**src/rtl/memaccess_seq.sv**
```systemverilog
// Load/store memory-access sequencer: direct and indirect LD/ST with wait states.
// Optional I/O write guard enabled by defining MEMACCESS_SEQ_IOGUARD_EN.
module memaccess_seq #(
  parameter int unsigned WAIT_CYCLES = 0,
  parameter logic [15:0] IO_BASE     = 16'hFE00
) (
  input  logic        clock,
  input  logic        reset,
  input  logic        start,
  input  logic [1:0]  op,
  input  logic [15:0] addr,
  input  logic [15:0] wdata,
  input  logic [15:0] DMem_out,
  output logic        MControl,
  output logic [15:0] MAddr,
  output logic [15:0] MData,
  output logic [1:0]  mem_state,
  output logic        ready,
  output logic        done,
  output logic [15:0] rdata,
  output logic        err
);

`ifdef MEMACCESS_SEQ_IOGUARD_EN
  localparam bit IOG = 1'b1;
`else
  localparam bit IOG = 1'b0;
`endif

  localparam logic [2:0] LAST = 3'(WAIT_CYCLES);

  typedef enum logic [1:0] {
    RD   = 2'b00,
    IND  = 2'b01,
    WR   = 2'b10,
    IDLE = 2'b11
  } state_e;

  state_e      state_q, state_d;
  logic [2:0]  cnt_q, cnt_d;
  logic [1:0]  op_q, op_d;
  logic [15:0] addr_q, addr_d;
  logic [15:0] wdata_q, wdata_d;
  logic [15:0] rdata_q, rdata_d;
  logic [15:0] maddr_q, maddr_d;
  logic [15:0] mdata_q, mdata_d;
  logic        mctl_q, mctl_d;
  logic        ready_q, ready_d;
  logic        done_q, done_d;
  logic        err_q, err_d;
  logic        pend_q, pend_d;
  logic        last;

  always_comb begin
    state_d = state_q;
    cnt_d   = cnt_q + 3'd1;
    op_d    = op_q;
    addr_d  = addr_q;
    wdata_d = wdata_q;
    rdata_d = rdata_q;
    pend_d  = pend_q;
    done_d  = 1'b0;
    err_d   = 1'b0;
    last    = (cnt_q == LAST);
    unique case (state_q)
      IDLE: begin
        cnt_d = 3'd0;
        if (pend_q) begin
          // a blocked direct store reports one cycle later
          pend_d = 1'b0;
          done_d = 1'b1;
          err_d  = 1'b1;
        end else if (start && ready_q) begin
          op_d    = op;
          addr_d  = addr;
          wdata_d = wdata;
          unique case (op)
            2'b00: state_d = RD;
            2'b01: begin
              if (IOG && addr >= IO_BASE) pend_d = 1'b1;
              else state_d = WR;
            end
            default: state_d = IND;
          endcase
        end
      end
      IND: begin
        if (last) begin
          addr_d = DMem_out;
          cnt_d  = 3'd0;
          if (!op_q[0]) begin
            state_d = RD;
          end else if (IOG && DMem_out >= IO_BASE) begin
            state_d = IDLE;
            done_d  = 1'b1;
            err_d   = 1'b1;
          end else begin
            state_d = WR;
          end
        end
      end
      RD: begin
        if (last) begin
          rdata_d = DMem_out;
          state_d = IDLE;
          done_d  = 1'b1;
          cnt_d   = 3'd0;
        end
      end
      WR: begin
        if (last) begin
          state_d = IDLE;
          done_d  = 1'b1;
          cnt_d   = 3'd0;
        end
      end
    endcase
    ready_d = (state_d == IDLE) && !pend_d;
    mctl_d  = (state_d == IND);
    maddr_d = (state_d == IDLE) ? 16'h0 : addr_d;
    mdata_d = (state_d == WR) ? wdata_d : 16'h0;
  end

  always_ff @(posedge clock or posedge reset) begin
    if (reset) begin
      state_q <= IDLE;
      cnt_q   <= 3'd0;
      op_q    <= 2'b00;
      addr_q  <= 16'h0;
      wdata_q <= 16'h0;
      rdata_q <= 16'h0;
      maddr_q <= 16'h0;
      mdata_q <= 16'h0;
      mctl_q  <= 1'b0;
      ready_q <= 1'b1;
      done_q  <= 1'b0;
      err_q   <= 1'b0;
      pend_q  <= 1'b0;
    end else begin
      state_q <= state_d;
      cnt_q   <= cnt_d;
      op_q    <= op_d;
      addr_q  <= addr_d;
      wdata_q <= wdata_d;
      rdata_q <= rdata_d;
      maddr_q <= maddr_d;
      mdata_q <= mdata_d;
      mctl_q  <= mctl_d;
      ready_q <= ready_d;
      done_q  <= done_d;
      err_q   <= err_d;
      pend_q  <= pend_d;
    end
  end

  assign mem_state = state_q;
  assign MControl  = mctl_q;
  assign MAddr     = maddr_q;
  assign MData     = mdata_q;
  assign ready     = ready_q;
  assign done      = done_q;
  assign rdata     = rdata_q;
  assign err       = err_q;

endmodule

```
**config.mk**
```make
export PLATFORM = ihp-sg13g2
export DESIGN_NAME = memaccess_seq
export DESIGN_NICKNAME = d
export VERILOG_FILES = /design/src/rtl/memaccess_seq.sv
export SDC_FILE = /design/constraint.sdc
export NUM_CORES = 1
export LEC_CHECK = 0
export ABC_AREA = 1
export BUFFER_PORTS_ARGS = -buffer_cell sg13g2_buf_2
export CORE_MARGIN = 22
export CORE_UTILIZATION = 57
export CTS_CLUSTER_DIAMETER = 80
export CTS_CLUSTER_SIZE = 5
export DETAILED_ROUTE_END_ITERATION = 16
export GPL_TIMING_DRIVEN = 0
export PLACE_DENSITY = 0.94
export SYNTH_ARGS = -nofsm -noshare
export SYNTH_HDL_FRONTEND = slang
export SYNTH_SLANG_ARGS = --single-unit
```
**constraint.sdc**
```tcl
create_clock -name clock -period 5.9 [get_ports clock]
set_input_delay 0.295 -clock clock [delete_from_list [all_inputs] [get_ports clock]]
set_output_delay 0.295 -clock clock [all_outputs]
set_load 0.05 [all_outputs]
```
**ihp-sg13g2_excerpts/config.mk**
```make
# Some lines of ihp-sg13g2/config.mk
# The design's config.mk overrides what is set with ?=.
export DONT_USE_CELLS += \
sg13g2_lgcp_1 \
sg13g2_sighold \
sg13g2_slgcp_1 \
sg13g2_dfrbp_2
export IO_PLACER_V ?= Metal2
export IO_PLACER_H ?= Metal3
export CORE_MARGIN ?= 17.5
export PLACE_DENSITY ?= 0.65
export MIN_ROUTING_LAYER    ?= Metal2
export MAX_ROUTING_LAYER    ?= Metal5
```
**ihp-sg13g2_excerpts/tech.lef**
```lef
# Some lines of ihp-sg13g2/lef/sg13g2_tech.lef
LAYER Metal2
  TYPE ROUTING ;
  DIRECTION VERTICAL ;
  PITCH 0.48 ;
  WIDTH 0.20 ;
END Metal2
LAYER Metal3
  TYPE ROUTING ;
  DIRECTION HORIZONTAL ;
  PITCH 0.42 ;
  WIDTH 0.20 ;
END Metal3
LAYER Metal4
  TYPE ROUTING ;
  DIRECTION VERTICAL ;
  PITCH 0.48 ;
  WIDTH 0.20 ;
END Metal4
LAYER Metal5
  TYPE ROUTING ;
  DIRECTION HORIZONTAL ;
  PITCH 0.42 ;
  WIDTH 0.20 ;
END Metal5
# Some lines of ihp-sg13g2/lef/sg13g2_stdcell.lef
SITE CoreSite
  CLASS CORE ;
  SIZE 0.48 BY 3.78 ;
END CoreSite
```
**ihp-sg13g2_excerpts/setRC.tcl**
```tcl
# Some lines of ihp-sg13g2/setRC.tcl
# Resistance in kohm and capacitance in pF, per um of wire. Final timing uses extracted values instead.
set_layer_rc -layer Metal2 -resistance 2.53519E-03 -capacitance 1.69121E-04
set_layer_rc -layer Metal3 -resistance 1.54329E-03 -capacitance 1.82832E-04
set_layer_rc -layer Metal4 -resistance 6.31424E-04 -capacitance 1.66454E-04
set_layer_rc -layer Metal5 -resistance 6.84051E-04 -capacitance 8.57431E-05
set_wire_rc -signal -resistance 2.07259E-03 -capacitance 1.73072E-04
set_wire_rc -clock -resistance 2.48603E-03 -capacitance 1.44812E-04
```
**ihp-sg13g2_excerpts/cells.lib**
```liberty
/* Excerpt of the cell library that the flow read, with its values unchanged. It holds, for a
   selection of cell families, the type with the most instances after synthesis (run 1). Some cells
   of the worst setup path after synthesis (run 1) are included. Delay tables are given for some
   arcs of that path, cut to the rows and columns near its slews and loads. The other tables are
   samples, cut to their first index points. Other cells, attributes and tables are omitted. */
/* ihp-sg13g2/lib/sg13g2_stdcell_typ_1p20V_25C.lib */
library (sg13g2_stdcell_typ_1p20V_25C) {
  delay_model : table_lookup;
  capacitive_load_unit (1,pf);
  leakage_power_unit : "1pW";
  time_unit : "1ns";
  voltage_unit : "1V";
  input_threshold_pct_fall : 50;
  input_threshold_pct_rise : 50;
  nom_temperature : 25;
  nom_voltage : 1.2;
  output_threshold_pct_fall : 50;
  output_threshold_pct_rise : 50;
  slew_lower_threshold_pct_fall : 20;
  slew_lower_threshold_pct_rise : 20;
  slew_upper_threshold_pct_fall : 80;
  slew_upper_threshold_pct_rise : 80;
  operating_conditions (sg13g2_stdcell_typ_1p20V_25C) {
    process : 1;
    temperature : 25;
    voltage : 1.2;
  }
  lu_table_template (TIMING_DELAY_7x7ds1) {
    variable_1 : input_net_transition;
    variable_2 : total_output_net_capacitance;
  }
  power_lut_template (passive_POWER_7x1ds1) {
    variable_1 : input_transition_time;
  }
  cell (sg13g2_buf_8) {
    area : 23.5872;
    pin (X) {
      direction : "output";
      function : "A";
      timing () {
        related_pin : "A";
        timing_sense : positive_unate;
        timing_type : combinational;
        cell_rise (TIMING_DELAY_7x7ds1) {
          index_1 ("0.0966, 0.174");
          index_2 ("0.001, 0.1872, 0.312");
          values ( \
            "0.0936785, 0.167695, 0.211413", \
            "0.118276, 0.194256, 0.23788" \
          );
        }
      }
    }
    pin (A) {
      direction : "input";
      capacitance : 0.00856578;
      rise_capacitance : 0.00870885;
      fall_capacitance : 0.00842272;
    }
  }
  cell (sg13g2_dfrbpq_1) {
    area : 48.9888;
    cell_leakage_power : 510.516;
    pin (Q) {
      direction : "output";
      function : "IQ";
      timing () {
        related_pin : "CLK";
        timing_sense : non_unate;
        timing_type : rising_edge;
        cell_rise (TIMING_DELAY_7x7ds1) {
          index_1 ("0.0186, 0.0966, 0.174");
          index_2 ("0.001, 0.0234, 0.039");
          values ( \
            "0.156312, 0.221556, 0.264872", \
            "0.193883, 0.259702, 0.303134", \
            "0.219552, 0.28525, 0.328671" \
          );
        }
      }
    }
    pin (CLK) {
      direction : "input";
      capacitance : 0.00276968;
      rise_capacitance : 0.00296935;
      fall_capacitance : 0.00253673;
      internal_power () {
        rise_power (passive_POWER_7x1ds1) {
          index_1 ("0.0186, 0.0966");
          values ( \
            "0.0110468, 0.0106605" \
          );
        }
      }
    }
    pin (D) {
      direction : "input";
      capacitance : 0.00141962;
      rise_capacitance : 0.00140953;
      fall_capacitance : 0.00142972;
    }
    pin (RESET_B) {
      direction : "input";
      capacitance : 0.00508666;
      rise_capacitance : 0.00509659;
      fall_capacitance : 0.00507838;
    }
    ff (IQ,IQN) {
      clear : "RESET_B'";
      clocked_on : "CLK";
      next_state : "D";
    }
  }
  cell (sg13g2_inv_1) {
    area : 5.4432;
    cell_leakage_power : 63.0032;
    pin (Y) {
      direction : "output";
      function : "!(A)";
    }
    pin (A) {
      direction : "input";
      capacitance : 0.00286745;
      rise_capacitance : 0.0029192;
      fall_capacitance : 0.00281571;
    }
  }
  cell (sg13g2_inv_2) {
    area : 7.2576;
    pin (Y) {
      direction : "output";
      function : "!(A)";
      timing () {
        related_pin : "A";
        timing_sense : negative_unate;
        timing_type : combinational;
        cell_fall (TIMING_DELAY_7x7ds1) {
          index_1 ("0.0186, 0.0966, 0.174, 0.3294");
          index_2 ("0.0468, 0.078");
          values ( \
            "0.0716669, 0.106156", \
            "0.117249, 0.15504", \
            "0.15119, 0.195612", \
            "0.201876, 0.259013" \
          );
        }
      }
    }
    pin (A) {
      direction : "input";
      capacitance : 0.00567488;
      rise_capacitance : 0.0057764;
      fall_capacitance : 0.00557335;
    }
  }
  cell (sg13g2_nand2_1) {
    area : 7.2576;
    cell_leakage_power : 81.2456;
    pin (Y) {
      direction : "output";
      function : "!(A*B)";
      timing () {
        related_pin : "B";
        timing_sense : negative_unate;
        timing_type : combinational;
        cell_rise (TIMING_DELAY_7x7ds1) {
          index_1 ("0.0186, 0.0966, 0.174");
          index_2 ("0.001, 0.0234");
          values ( \
            "0.0264791, 0.090237", \
            "0.0522366, 0.133473", \
            "0.0659379, 0.1681" \
          );
        }
        cell_fall (TIMING_DELAY_7x7ds1) {
          index_1 ("0.0186, 0.0966, 0.174, 0.3294");
          index_2 ("0.001, 0.0234");
          values ( \
            "0.0350609, 0.128175", \
            "0.0596944, 0.16506", \
            "0.0739712, 0.196359", \
            "0.0923331, 0.247586" \
          );
        }
      }
    }
    pin (A) {
      direction : "input";
      capacitance : 0.00288593;
      rise_capacitance : 0.00292764;
      fall_capacitance : 0.00284422;
    }
    pin (B) {
      direction : "input";
      capacitance : 0.00297812;
      rise_capacitance : 0.00309603;
      fall_capacitance : 0.0028602;
    }
  }
  cell (sg13g2_nor2_2) {
    area : 10.8864;
    pin (Y) {
      direction : "output";
      function : "!(A+B)";
      timing () {
        related_pin : "A";
        timing_sense : negative_unate;
        timing_type : combinational;
        cell_rise (TIMING_DELAY_7x7ds1) {
          index_1 ("0.0186, 0.0966");
          index_2 ("0.001, 0.0234, 0.039");
          values ( \
            "0.0393946, 0.106203, 0.15156", \
            "0.0627281, 0.136898, 0.183051" \
          );
        }
      }
    }
    pin (A) {
      direction : "input";
      capacitance : 0.00580332;
      rise_capacitance : 0.0057576;
      fall_capacitance : 0.00584904;
    }
    pin (B) {
      direction : "input";
      capacitance : 0.00560432;
      rise_capacitance : 0.00575112;
      fall_capacitance : 0.00545751;
    }
  }
  cell (sg13g2_nor2b_1) {
    area : 9.072;
    cell_leakage_power : 130.258;
    pin (Y) {
      direction : "output";
      function : "!(A+!B_N)";
    }
    pin (A) {
      direction : "input";
      capacitance : 0.00292348;
      rise_capacitance : 0.00299738;
      fall_capacitance : 0.00284958;
    }
    pin (B_N) {
      direction : "input";
      capacitance : 0.00226593;
      rise_capacitance : 0.00229613;
      fall_capacitance : 0.00223574;
    }
  }
  cell (sg13g2_o21ai_1) {
    area : 9.072;
    cell_leakage_power : 126.64;
    pin (Y) {
      direction : "output";
      function : "!((A1+A2)*B1)";
    }
    pin (A1) {
      direction : "input";
      capacitance : 0.00337155;
      rise_capacitance : 0.00346418;
      fall_capacitance : 0.00327892;
    }
    pin (A2) {
      direction : "input";
      capacitance : 0.0033406;
      rise_capacitance : 0.00352754;
      fall_capacitance : 0.00315366;
    }
    pin (B1) {
      direction : "input";
      capacitance : 0.00320963;
      rise_capacitance : 0.00329962;
      fall_capacitance : 0.00311964;
    }
  }
}
```
* Word-level counts from Yosys, hierarchy flattened *
Index checks and enable logic that the tools add are counted.

operators by class
  mux-type cells = 23
  add/subtract/negate cells = 1
  bitwise operators = 1
  equal/unequal tests = 7
  reduce and logical (&&, ||, !) cells = 10

operators by type and width
  cell                   count
  $mux W16               8
  $pmux W16 S2           1
  $mux W2                5
  $eq A2 B2 Y1 const B   4
  $eq A2 B1 Y1 const B   3
  $pmux W2 S3            1
  $pmux W3 S2            1
  $logic_not A2 Y1       2
  $mux W1                4
  $pmux W2 S2            1
  $add A3 B1 Y3 const B  1
  $logic_not A3 Y1       1
  $mux W3                1
  $reduce_and A3 Y1      1
  $reduce_or A3 Y1       1
  $logic_and A1 B1 Y1    2
  $pmux W1 S2            1
  $reduce_and A2 Y1      1
  $reduce_or A2 Y1       1
  $logic_not A1 Y1       1
  $not A1 Y1             1

storage, ports and cells
  register bits = 91

* Longest topological paths before layout *
Gate-level depths: netlist (run 1).

  word-level depth = 7
  depth in mapped cells = 9
  mapped depth without buffers = 7

* Least setup slack after synthesis (run 1) *
No wires, ideal clock.

  path type = register to register
  start = reg state_q[1] (netlist: mem_state[1])
  end = reg maddr_q[10] (netlist: MAddr[10])
  buffers on the path = 1
  stages on the path, launching flop included = 9
  setup slack = 4,839 ps
  data arrival time = 943 ps
  data required time = 5,782 ps
  clock period less this slack = 1,061 ps
  cells stage by stage = dfrbpq_1 -> inv_2 -> nor2_2 -> nand2_1 -> nand2_1 -> nor2_2 -> nor2_2 -> buf_8 -> nor2_2

between the ends
  word-level cells in the longest chain between the ends = 5
  elaborated cells between the ends (all ways) = 13
  classes of those cells = 4 x eq/ne; 7 x mux; 2 x reduce/logical

RTL lines
  item                                                                 line  source
  from (decl)                                                          39    state_e state_q, state_d;
  from (signal assigned)                                               140   state_q <= state_d;
  $eq A2 B2 Y1, or another cell as far along                           65    unique case (state_q)
  $reduce_or A2 Y1 (no source line) / $mux W2 (equally long branches)  -
  $pmux W2 S3                                                          65
  $eq A2 B2 Y1                                                         120   maddr_d = (state_d == IDLE) ? 16'h0 : addr_d;
  $mux W16 (*)                                                         120
  via maddr_d[10]                                                      45    logic [15:0] maddr_q, maddr_d;
  to (signal assigned)                                                 146   maddr_q <= maddr_d;
  to (decl)                                                            45

The timed path passes the listed nets; every way through them passes the cells marked *.
A chain may end at the register's enable or synchronous reset.

* Worst setup path after layout (run 1) *
  start = reg state_q[1] (netlist: mem_state[1])
  end = reg maddr_q[14] (netlist: MAddr[14])

The elaborated chain is that of the path after synthesis.

* Use of the excerpt's cells after synthesis (run 1) *
instances and area
  cell type                      count  total area (um^2)
  dfrbpq_1                       91     4,458.0
  nand2_1                        69     500.8
  inv_1                          54     293.9
  nor2b_1                        33     299.4
  o21ai_1                        32     290.3
  nor2_2                         26     283.0
  inv_2                          2      14.5
  buf_8                          1      23.6
  types not in the excerpt (12)  74     694.9
  all cells                      382    6,858.4

* Cell delays on the worst setup path before layout (run 1) *
No wires, ideal clock.

launch
  path type = register to register
  launch clock arrival = 0.0000 ns

arc by arc
  cell type  arc     edges       input transition (ns)  fanout  output load (pF)  arc delay (ns)  output arrival (ns)
  dfrbpq_1   CLK->Q  rise->rise  0.0000                 6       0.0239            0.2139          0.2139
  inv_2      A->Y    rise->fall  0.1052                 2       0.0555            0.1317          0.3456
  nor2_2     B->Y    fall->rise  0.1021                 8       0.0240            0.1370          0.4826
  nand2_1    B->Y    rise->fall  0.1236                 1       0.0029            0.0739          0.5565
  nand2_1    B->Y    fall->rise  0.0412                 1       0.0058            0.0485          0.6051
  nor2_2     B->Y    rise->fall  0.0408                 4       0.0156            0.0472          0.6522
  nor2_2     A->Y    fall->rise  0.0398                 8       0.0298            0.1333          0.7855
  buf_8      A->X    rise->rise  0.1398                 10      0.0575            0.1302          0.9157
  nor2_2     B->Y    rise->fall  0.0464                 1       0.0014            0.0272          0.9429

end of the path
  data arrival time = 0.9429 ns
  data required time = 5.7819 ns
  setup slack = 4.8391 ns

==> results.sh, run 1 <==
export IMPL_outcome="complete, but fails checks"
export IMPL_violations="fanout limit"
export IMPL_leakagePower_nw=257
export IMPL_design_die_area_um2=23600
export IMPL_ys_flop_type="dfrbpq_1"
export IMPL_syn_area_um2=6860
export IMPL_core_um2=11600
export IMPL_cp_common_cell="nor2_2"
export IMPL_hpwl_um=12100
export IMPL_cp_cell_sequence="inv_2 -> nor2_2 -> nand2_1 -> nand2_1 -> nor2_2 -> nor2_2 -> buf_8 -> buf_1 -> nor2_2"
export IMPL_path_class="reg2reg"
export IMPL_period_needed_ps=1480
export IMPL_final_util=0.729
export IMPL_syn_nets=435
export IMPL_final_net_count=589
export IMPL_cts_path_max_buffers=2
export IMPL_peakVddDrop_uv=2910
export IMPL_routedWlPerCell_um=27.5
export IMPL_cts_sinks=91
export IMPL_p_per_area_nw_per_um2=290
export IMPL_holdBufCountCts=0
export IMPL_syn_area_per_cell_um2=18.0
export IMPL_max_stage_delay_ps=260
export IMPL_yosys_top_cells_count="dfrbpq_1, nand2_1, inv_1"
export IMPL_first_pass_iters=4
export IMPL_crit_slowest_cell="dfrbpq_1"
export IMPL_num_rows=28
export IMPL_fmax_mhz=675
export IMPL_endpoint_kind="register"
export IMPL_drv_fanout=1
export IMPL_synth_top_cell_area_share=0.650
export IMPL_cts_tree="built"
export IMPL_wl_um=14800
export IMPL_vias=2978
export IMPL_die_height_um=154
export IMPL_clk_latency_ps=340
export IMPL_cp_start_kind="register"
export IMPL_crit_end="MAddr[14]"
export IMPL_rsz0062_at_grt="false"
export IMPL_overflow=0
export IMPL_synth_most_common_cell="dfrbpq_1"
export IMPL_yosysWarnings=1
export IMPL_grt_use_total=0.0870
export IMPL_setup_viol=0
export IMPL_ys_seq_area_frac=0.650
export IMPL_ant_nets=0
export IMPL_synthToLayoutAreaGrowth_pct=23.2
export IMPL_vias_per_cell=5.53
export IMPL_rr_startpoint="mem_state[1]"
export IMPL_worstMarginPinSlew_ps=259
export IMPL_yosys_top_cells_area="dfrbpq_1, nand2_1, nor2b_1"
export IMPL_cp_arrival_ps=1690
export IMPL_grt_pass1_vias=3087
export IMPL_synthCells=382
export IMPL_path_max_fanout=8
export IMPL_finalMaxSlewViolations=0
export IMPL_antenna_found_initial=0
export IMPL_critical_path_required_ps=6110
export IMPL_grt_max_degree=17
export IMPL_die_w_um=154
export IMPL_r2r_end="MAddr[14]"
export IMPL_dp_cells=517
export IMPL_startpoint="mem_state[1]"
export IMPL_htree_levels=4
export IMPL_first_iter_violations=216
export IMPL_slew_headroom=0.897
export IMPL_yosys_area_top_type="dfrbpq_1"
export IMPL_yosys_register_bits=91
export IMPL_num_antenna_cells=0
export IMPL_reg2reg_slack_ps=4420
export IMPL_numCtsBuffers=17
export IMPL_r2r_cells=9
export IMPL_stdcell_count=539
export IMPL_hold_path_class="in2reg"
export IMPL_grt_pass1_wl_um=22300
export IMPL_finalSetupTns_ps=0
export IMPL_cts_root_buffer="buf_4"
export IMPL_finClkSkew_ps=6.40
export IMPL_cts_setup_buffers=0
export IMPL_tap_cells=0
export IMPL_hold_viol_final=0
export IMPL_start_util=0.592
export IMPL_synth_distinct_cells=20
export IMPL_cts_resized=0
export IMPL_timing_final_crit_share=0.251
export IMPL_clk_pin_slew_ps=30
export IMPL_layout_drive_gt1_share=0.315
export IMPL_ios=107
export IMPL_drc=0
export IMPL_portBuffers=106
export IMPL_max_cap_violations=0
export IMPL_globalplace_congestion=0.586
per-layer routing:
| metal | global-route usage | wire length, µm | share of wire | up-vias |
|---|---|---|---|---|
| Metal1 | - | - | - | 1560 |
| Metal3 | 0.129 | 6260 | 0.42 | 71 |
| Metal2 | 0.222 | 7930 | 0.53 | 1347 |
| Metal4 | 0.00916 | 660 | 0.044 | 0 |
| Metal5 | 0 | 0 | 0 | - |
per-stage QoR:
stage / setup WS (ps) / instance area (µm²) / hold WS, ps / power, mW
after floorplan: 3830 / 6860 / 271 / 1.83
after global placement: 3310 / 7820 / 277 / 2.04
after detailed placement: 4310 / 8030 / 283 / 2.10
after CTS: 4430 / 8450 / 126 / 2.46
after global routing: 4310 / 8450 / 114 / 2.55
final: 4420 / 8450 / 139 / 2.45
cell type report:
| cell class | instances | area (µm²) |
|---|---|---|
| buffer | 15 | 171 |
| clock buffer | 17 | 392 |
| clock inverter | 5 | 27.2 |
| fill | 506 | 3130 |
| inverter | 56 | 308 |
| multi-input combinational | 220 | 1920 |
| sequential | 91 | 4460 |
| timing repair buffer | 135 | 1170 |
flip-flops by register name, summed over array words and instances, names as in the netlist:
signal	flops
op_q	1
err	1
ready	1
MAddr	16
pend_q	1
addr_q	16
done	1
wdata_q	16
MControl	1
cnt_q	3
rdata	16
mem_state	2
MData	16
cells in the final DEF (no fill, tap or decap):
| cell type | instances |
|---|---|
| inv_2 | 2 |
| buf_2 | 115 |
| nor2b_1 | 33 |
| nor2_1 | 16 |
| dfrbpq_1 | 91 |
| nor2_2 | 26 |
| nand2_1 | 69 |
| nor3_2 | 2 |
| nand3_1 | 25 |
| buf_8 | 17 |
| o21ai_1 | 32 |
| nor3_1 | 2 |
| a21oi_1 | 5 |
| buf_1 | 30 |
| inv_1 | 59 |
| nand2b_1 | 5 |
| nand2_2 | 3 |
| and3_1 | 1 |
| buf_4 | 5 |
| mux2_1 | 1 |
cells by family after synthesis:
group | count (synthesis) | synth area share
buffers and inverters | 71 | 0.0698
and+or+nand+nor | 182 | 0.229
DFF | 91 | 0.650
muxes | 1 | 0.00265
AOI/OAI and AO/OA | 37 | 0.0489
worst min-delay path by stage:
stage | slack, ps | startpoint | cells past startpoint | endpoint
2_1_floorplan | 270 | wdata_q[0] | 2 | wdata_q[0]
5_1_grt | 110 | DMem_out[15] | 3 | rdata[15]
3_5_place_dp | 280 | rdata[14] | 2 | rdata[14]
3_3_place_gp | 280 | rdata[14] | 2 | rdata[14]
4_1_cts | 130 | DMem_out[13] | 3 | rdata[13]
6_report | 140 | DMem_out[15] | 3 | rdata[15]
where the power goes:
| part | internal, mW | switching, mW |
|---|---|---|
| clock | 0.207 | 0.147 |
| combinational | 0.274 | 0.574 |
| sequential | 1.19 | 0.0571 |
worst max-delay path: cells and delay by family (launching register included):
family	cells	cell delay, ps
AND/OR/NAND/NOR	6	670
buffers and inverters	3	430
flip-flops	1	260
No activity file was read; power rests on OpenSTA's default activity.
==> run 2: changes to the inputs <==
--- a/config.mk
+++ b/config.mk
@@ -8,12 +8,12 @@
 export ABC_AREA = 1
 export BUFFER_PORTS_ARGS = -buffer_cell sg13g2_buf_2
 export CORE_MARGIN = 22
-export CORE_UTILIZATION = 57
+export CORE_UTILIZATION = 53
 export CTS_CLUSTER_DIAMETER = 80
 export CTS_CLUSTER_SIZE = 5
 export DETAILED_ROUTE_END_ITERATION = 16
 export GPL_TIMING_DRIVEN = 0
-export PLACE_DENSITY = 0.94
+export PLACE_DENSITY = 0.89
 export SYNTH_ARGS = -nofsm -noshare
 export SYNTH_HDL_FRONTEND = slang
 export SYNTH_SLANG_ARGS = --single-unit
==> constraint.sdc (replaced) <==
create_clock -name clock -period 1.5 [get_ports clock]
set_input_delay 0.075 -clock clock [delete_from_list [all_inputs] [get_ports clock]]
set_output_delay 0.075 -clock clock [all_outputs]
set_load 0.05 [all_outputs]
==> run 2 against run 1 <==
The run still ends with fanout limit unresolved; maximum frequency rose by 4.4%; setup slack worse by 4300 ps; clock power increased to 4.0 times the previous value; count of clock-buffer cells in the layout unchanged; via count rose by 6.0%; power rose to 4.0 times the previous value; worst hold slack got worse by 94 ps; clock skew is 0.60 ps lower; utilization down 0.39 points; largest power group unchanged.
==> results.sh, run 2 (same netlist as run 1, synthesis figures left out) <==
export IMPL_core_um2=12400
export IMPL_layout_drive_gt1_share=0.302
export IMPL_cp_arrival_ps=1630
export IMPL_cts_root_buffer="buf_4"
export IMPL_antenna_found_initial=0
export IMPL_finClkSkew_ps=5.80
export IMPL_clk_latency_ps=340
export IMPL_r2r_end="MAddr[14]"
export IMPL_routedWlPerCell_um=27.3
export IMPL_num_antenna_cells=0
export IMPL_wl_um=15600
export IMPL_final_cell_mix="buf_2, dfrbpq_1, nand2_1, inv_1, dlygate4sd3_1"
export IMPL_tap_cells=0
export IMPL_first_pass_iters=4
export IMPL_path_class="reg2reg"
export IMPL_grt_max_degree=17
export IMPL_die_w_um=158
export IMPL_cp_start_kind="register"
export IMPL_critical_path_required_ps=1710
export IMPL_synthToLayoutAreaGrowth_pct=31.4
export IMPL_wl_metal3_um=6580
export IMPL_fmax_mhz=705
export IMPL_die_height_um=158
export IMPL_layout_commonest_cell="buf_2"
export IMPL_cts_sinks=91
export IMPL_ant_nets=0
export IMPL_num_rows=29
export IMPL_hpwl_um=11800
export IMPL_finalSetupTns_ps=0
export IMPL_worstMarginPinSlew_ps=249
export IMPL_setup_viol=0
export IMPL_rr_startpoint="mem_state[0]"
export IMPL_hold_ws_ps=44.9
export IMPL_cts_tree="built"
export IMPL_slew_headroom=0.901
export IMPL_rsz0062_at_grt="false"
export IMPL_vias_per_cell=5.51
export IMPL_period_needed_ps=1420
export IMPL_violations="fanout limit"
export IMPL_finalMaxSlewViolations=0
export IMPL_nFillCells=542
export IMPL_endpoint_kind="register"
export IMPL_max_cap_violations=0
export IMPL_numCtsBuffers=17
export IMPL_ios=107
export IMPL_final_area_um2=9010
export IMPL_start_util=0.552
export IMPL_drt_metal2_wl_um=8460
export IMPL_grt_pass1_vias=3256
export IMPL_drv_fanout=1
export IMPL_final_net_count=623
export IMPL_grt_pass1_wl_um=23200
export IMPL_vias=3156
export IMPL_routed_top_layer="Metal4"
export IMPL_stdcell_count=573
export IMPL_cts_path_max_buffers=2
export IMPL_leakagePower_nw=284
export IMPL_wl_metal4_um=587
export IMPL_timing_final_crit_share=0.945
export IMPL_grt_use_total=0.0876
export IMPL_drc=0
export IMPL_overflow=0
export IMPL_htree_levels=4
export IMPL_p_per_area_nw_per_um2=1080
export IMPL_portBuffers=106
export IMPL_hold_end="addr_q[0]"
export IMPL_outcome="complete, but fails checks"
export IMPL_r2r_cells=9
export IMPL_hp_start="addr[0]"
export IMPL_placed_area_um2=8030
export IMPL_hold_viol_final=0
export IMPL_peakVddDrop_uv=14100
export IMPL_reg2reg_slack_ps=80
export IMPL_design_die_area_um2=24900
export IMPL_hold_path_class="in2reg"
export IMPL_hold_depth=5
export IMPL_dp_cells=517
export IMPL_globalplace_congestion=0.549
export IMPL_final_util=0.726
export IMPL_path_max_fanout=8
export IMPL_first_iter_violations=193
export IMPL_clk_pin_slew_ps=40
[run 2: critical path: stages (launching register included)]
cell and delay, ps:
dfrbpq_1 230, nor2_2 150, buf_2 130, buf_1 200, buf_2 150, buf_2 140
nand3_1 100, nand2_1 80, nor2_2 60, nor2_2 50
[run 2: area by class of cell]
cell class                 instances  area, µm²  area share
inverter                          56        310      0.0344
timing repair buffer             169       1730       0.192
buffer                            15        171      0.0189
clock inverter                     5       27.2     0.00302
sequential                        91       4460       0.495
multi-input combinational        220       1920       0.213
clock buffer                      17        392      0.0435
[run 2: metal layers]
| metal | vias up | GRT usage |
|---|---|---|
| Metal1 | 1630 | - |
| Metal2 | 1435 | 0.231 |
| Metal3 | 91 | 0.126 |
| Metal4 | 0 | 0.00734 |
| Metal5 | - | 0 |
[run 2: power by group]
| group | switching [mW] | total, mW | internal, mW |
|---|---|---|---|
| clock network | 0.602 | 1.42 | 0.815 |
| registers | 0.220 | 4.90 | 4.68 |
| logic | 2.27 | 3.41 | 1.13 |
[run 2: worst max-delay path by stage]
stage | slack, ps | to | from
after floorplan | 420 | MAddr[0] | reset
after global placement | 110 | mem_state[0] | reset
after detailed placement | 30 | MAddr[14] | mem_state[0]
after CTS | 20 | MAddr[14] | mem_state[0]
after global routing | 10 | MData[12] | ready
final | 80 | MAddr[14] | mem_state[0]
[run 2: repair_timing]
action / in CTS / in global routing
endpoints found under the setup margin: 0 / 15
setup buffers: 0 / 0
resized for setup: 0 / 2
endpoints found under the hold margin: 48 / 0
hold buffers: 34 / 0
[run 2: metrics by stage]
step | power [mW] | worst slack, ps
finish | 9.72 | 81.8
detailed placement | 8.25 | 34.5
CTS | 9.73 | 17.1
global route | 10.1 | 10.1
global placement | 8.01 | 106
floorplan | 7.18 | 423
==> run 3: changes to the inputs <==
--- a/config.mk
+++ b/config.mk
@@ -7,8 +7,10 @@
 export LEC_CHECK = 0
 export ABC_AREA = 1
 export BUFFER_PORTS_ARGS = -buffer_cell sg13g2_buf_2
+export CELL_PAD_IN_SITES_DETAIL_PLACEMENT = 1
+export CELL_PAD_IN_SITES_GLOBAL_PLACEMENT = 1
 export CORE_MARGIN = 22
-export CORE_UTILIZATION = 53
+export CORE_UTILIZATION = 42
 export CTS_CLUSTER_DIAMETER = 80
 export CTS_CLUSTER_SIZE = 5
 export DETAILED_ROUTE_END_ITERATION = 16
==> run 3 against run 2 <==
The flow still finishes with violations (fanout limit); non-clock buffer count did not move; highest routed layer unchanged; wire length increased by 13%; largest power group unchanged; clock skew grew 0.56 ps; clock power hardly changed; flip-flop and latch count unchanged; design area barely moved; critical path depth did not move; largest cell class unchanged; power grew 1.0%; maximum frequency up 2.4%; via count is 1.0% lower; sequential share of layout area hardly changed.
==> results.sh, run 3 (same netlist as run 1, synthesis figures left out) <==
export IMPL_grt_use_total=0.0821
export IMPL_first_pass_iters=4
export IMPL_portBuffers=106
export IMPL_cp_arrival_ps=1590
export IMPL_cp_start_kind="register"
export IMPL_hold_path_class="in2reg"
export IMPL_crit_end="MAddr[13]"
export IMPL_finalMaxSlewViolations=0
export IMPL_fmax_mhz=722
export IMPL_rsz0062_at_grt="false"
export IMPL_overflow=0
export IMPL_first_iter_violations=166
export IMPL_critical_path_required_ps=1710
export IMPL_worstMarginPinSlew_ps=253
export IMPL_nFillCells=1045
export IMPL_ios=107
export IMPL_startpoint="mem_state[0]"
export IMPL_globalplace_congestion=0.547
export IMPL_cts_root_buffer="buf_4"
export IMPL_vias=3123
export IMPL_htree_levels=4
export IMPL_numCtsBuffers=17
export IMPL_num_rows=33
export IMPL_violations="fanout limit"
export IMPL_cts_sinks=91
export IMPL_period_needed_ps=1380
export IMPL_setup_viol=0
export IMPL_clk_latency_ps=330
export IMPL_hpwl_um=12900
export IMPL_path_max_fanout=8
export IMPL_r2r_end="MAddr[13]"
export IMPL_reg2reg_slack_ps=120
export IMPL_slew_headroom=0.899
export IMPL_clk_pin_slew_ps=40
export IMPL_vias_per_cell=5.45
export IMPL_synthToLayoutAreaGrowth_pct=31.4
export IMPL_peakVddDrop_uv=13000
export IMPL_tap_cells=0
export IMPL_hold_viol_final=0
export IMPL_die_w_um=172
export IMPL_rr_startpoint="mem_state[0]"
export IMPL_max_cap_violations=0
export IMPL_endpoint_kind="register"
export IMPL_cts_path_max_buffers=2
export IMPL_timing_final_crit_share=0.923
export IMPL_final_util=0.566
export IMPL_core_um2=15900
export IMPL_finalSetupTns_ps=0
export IMPL_cts_tree="built"
export IMPL_start_util=0.431
export IMPL_outcome="complete, but fails checks"
export IMPL_leakagePower_nw=437
export IMPL_p_per_area_nw_per_um2=1090
export IMPL_routedWlPerCell_um=30.7
export IMPL_wl_um=17600
export IMPL_design_die_area_um2=29500
export IMPL_layout_drive_gt1_share=0.307
export IMPL_die_height_um=172
export IMPL_num_antenna_cells=0
export IMPL_antenna_found_initial=0
export IMPL_final_cell_mix="buf_2, dfrbpq_1, nand2_1, inv_1"
export IMPL_grt_pass1_wl_um=25800
export IMPL_drc=0
export IMPL_grt_max_degree=17
export IMPL_path_class="reg2reg"
export IMPL_ant_nets=0
export IMPL_layout_commonest_cell="buf_2"
export IMPL_final_net_count=623
export IMPL_drv_fanout=1
export IMPL_finClkSkew_ps=6.36
export IMPL_grt_pass1_vias=3378
export IMPL_r2r_cells=9
## run 3: stage by stage
step | instance area, µm² | total power [mW] | setup slack [ps] | hold slack [ps] | std cells
floorplan | 6860 | 7.18 | 423 | 185 | 382
global placement | 7820 | 8.06 | 52.6 | 259 | 488
detailed placement | 8040 | 8.31 | -34.3 | 263 | 518
CTS | 9000 | 9.82 | 42.1 | 13.5 | 573
global route | 9010 | 10.3 | 13.4 | 21.0 | 573
finish | 9010 | 9.82 | 115 | 34.3 | 573
## run 3: how the worst min path moves through the flow
stage               depth (start not counted)  slack, ps            to          from
finish                                      4         30  mem_state[0]         op[1]
detailed placement                          3        260      rdata[1]   DMem_out[1]
global route                                4         20  mem_state[0]         op[1]
global placement                            3        260      rdata[5]   DMem_out[5]
CTS                                         4         10  mem_state[0]         op[1]
floorplan                                   2        190     rdata[11]  DMem_out[11]
## run 3: critical path, stage by stage (launching register included)
cell and delay (ps):
dfrbpq_1 240, nor2_2 150, buf_2 140, buf_2 160, buf_2 120, buf_2 140
nand3_1 110, nand2_1 80, nor2_2 60, nor2_2 60
## run 3: layout make-up
class	count	area, µm²	share of cell area
repair buffers	169	1730	0.192
multi-input cells	220	1920	0.213
plain buffers	15	171	0.0189
clock inverters	5	27.2	0.00302
flip-flops and latches	91	4460	0.495
inverters	56	310	0.0344
clock buffers	17	392	0.0435
## run 3: routing by layer
metal / track usage / vias to the layer above / routed length, µm
Metal4: 0 / 0 / 342
Metal3: 0.118 / 59 / 7260
Metal2: 0.224 / 1440 / 10000
Metal5: 0 / - / 0
Metal1: - / 1624 / -
## run 3: power breakdown
group	internal, mW	switching (mW)
clock network	0.814	0.617
registers	4.68	0.228
logic	1.14	2.34
## run 3: timing repair
| item | 4_1_cts | 5_1_grt |
|---|---|---|
| resized for setup | 2 | 4 |
| endpoints found under the setup margin | 9 | 19 |
| setup buffers | 0 | 0 |
| hold endpoints to repair | 37 | 0 |
| pin swaps | 0 | 0 |
| hold buffers | 33 | 0 |
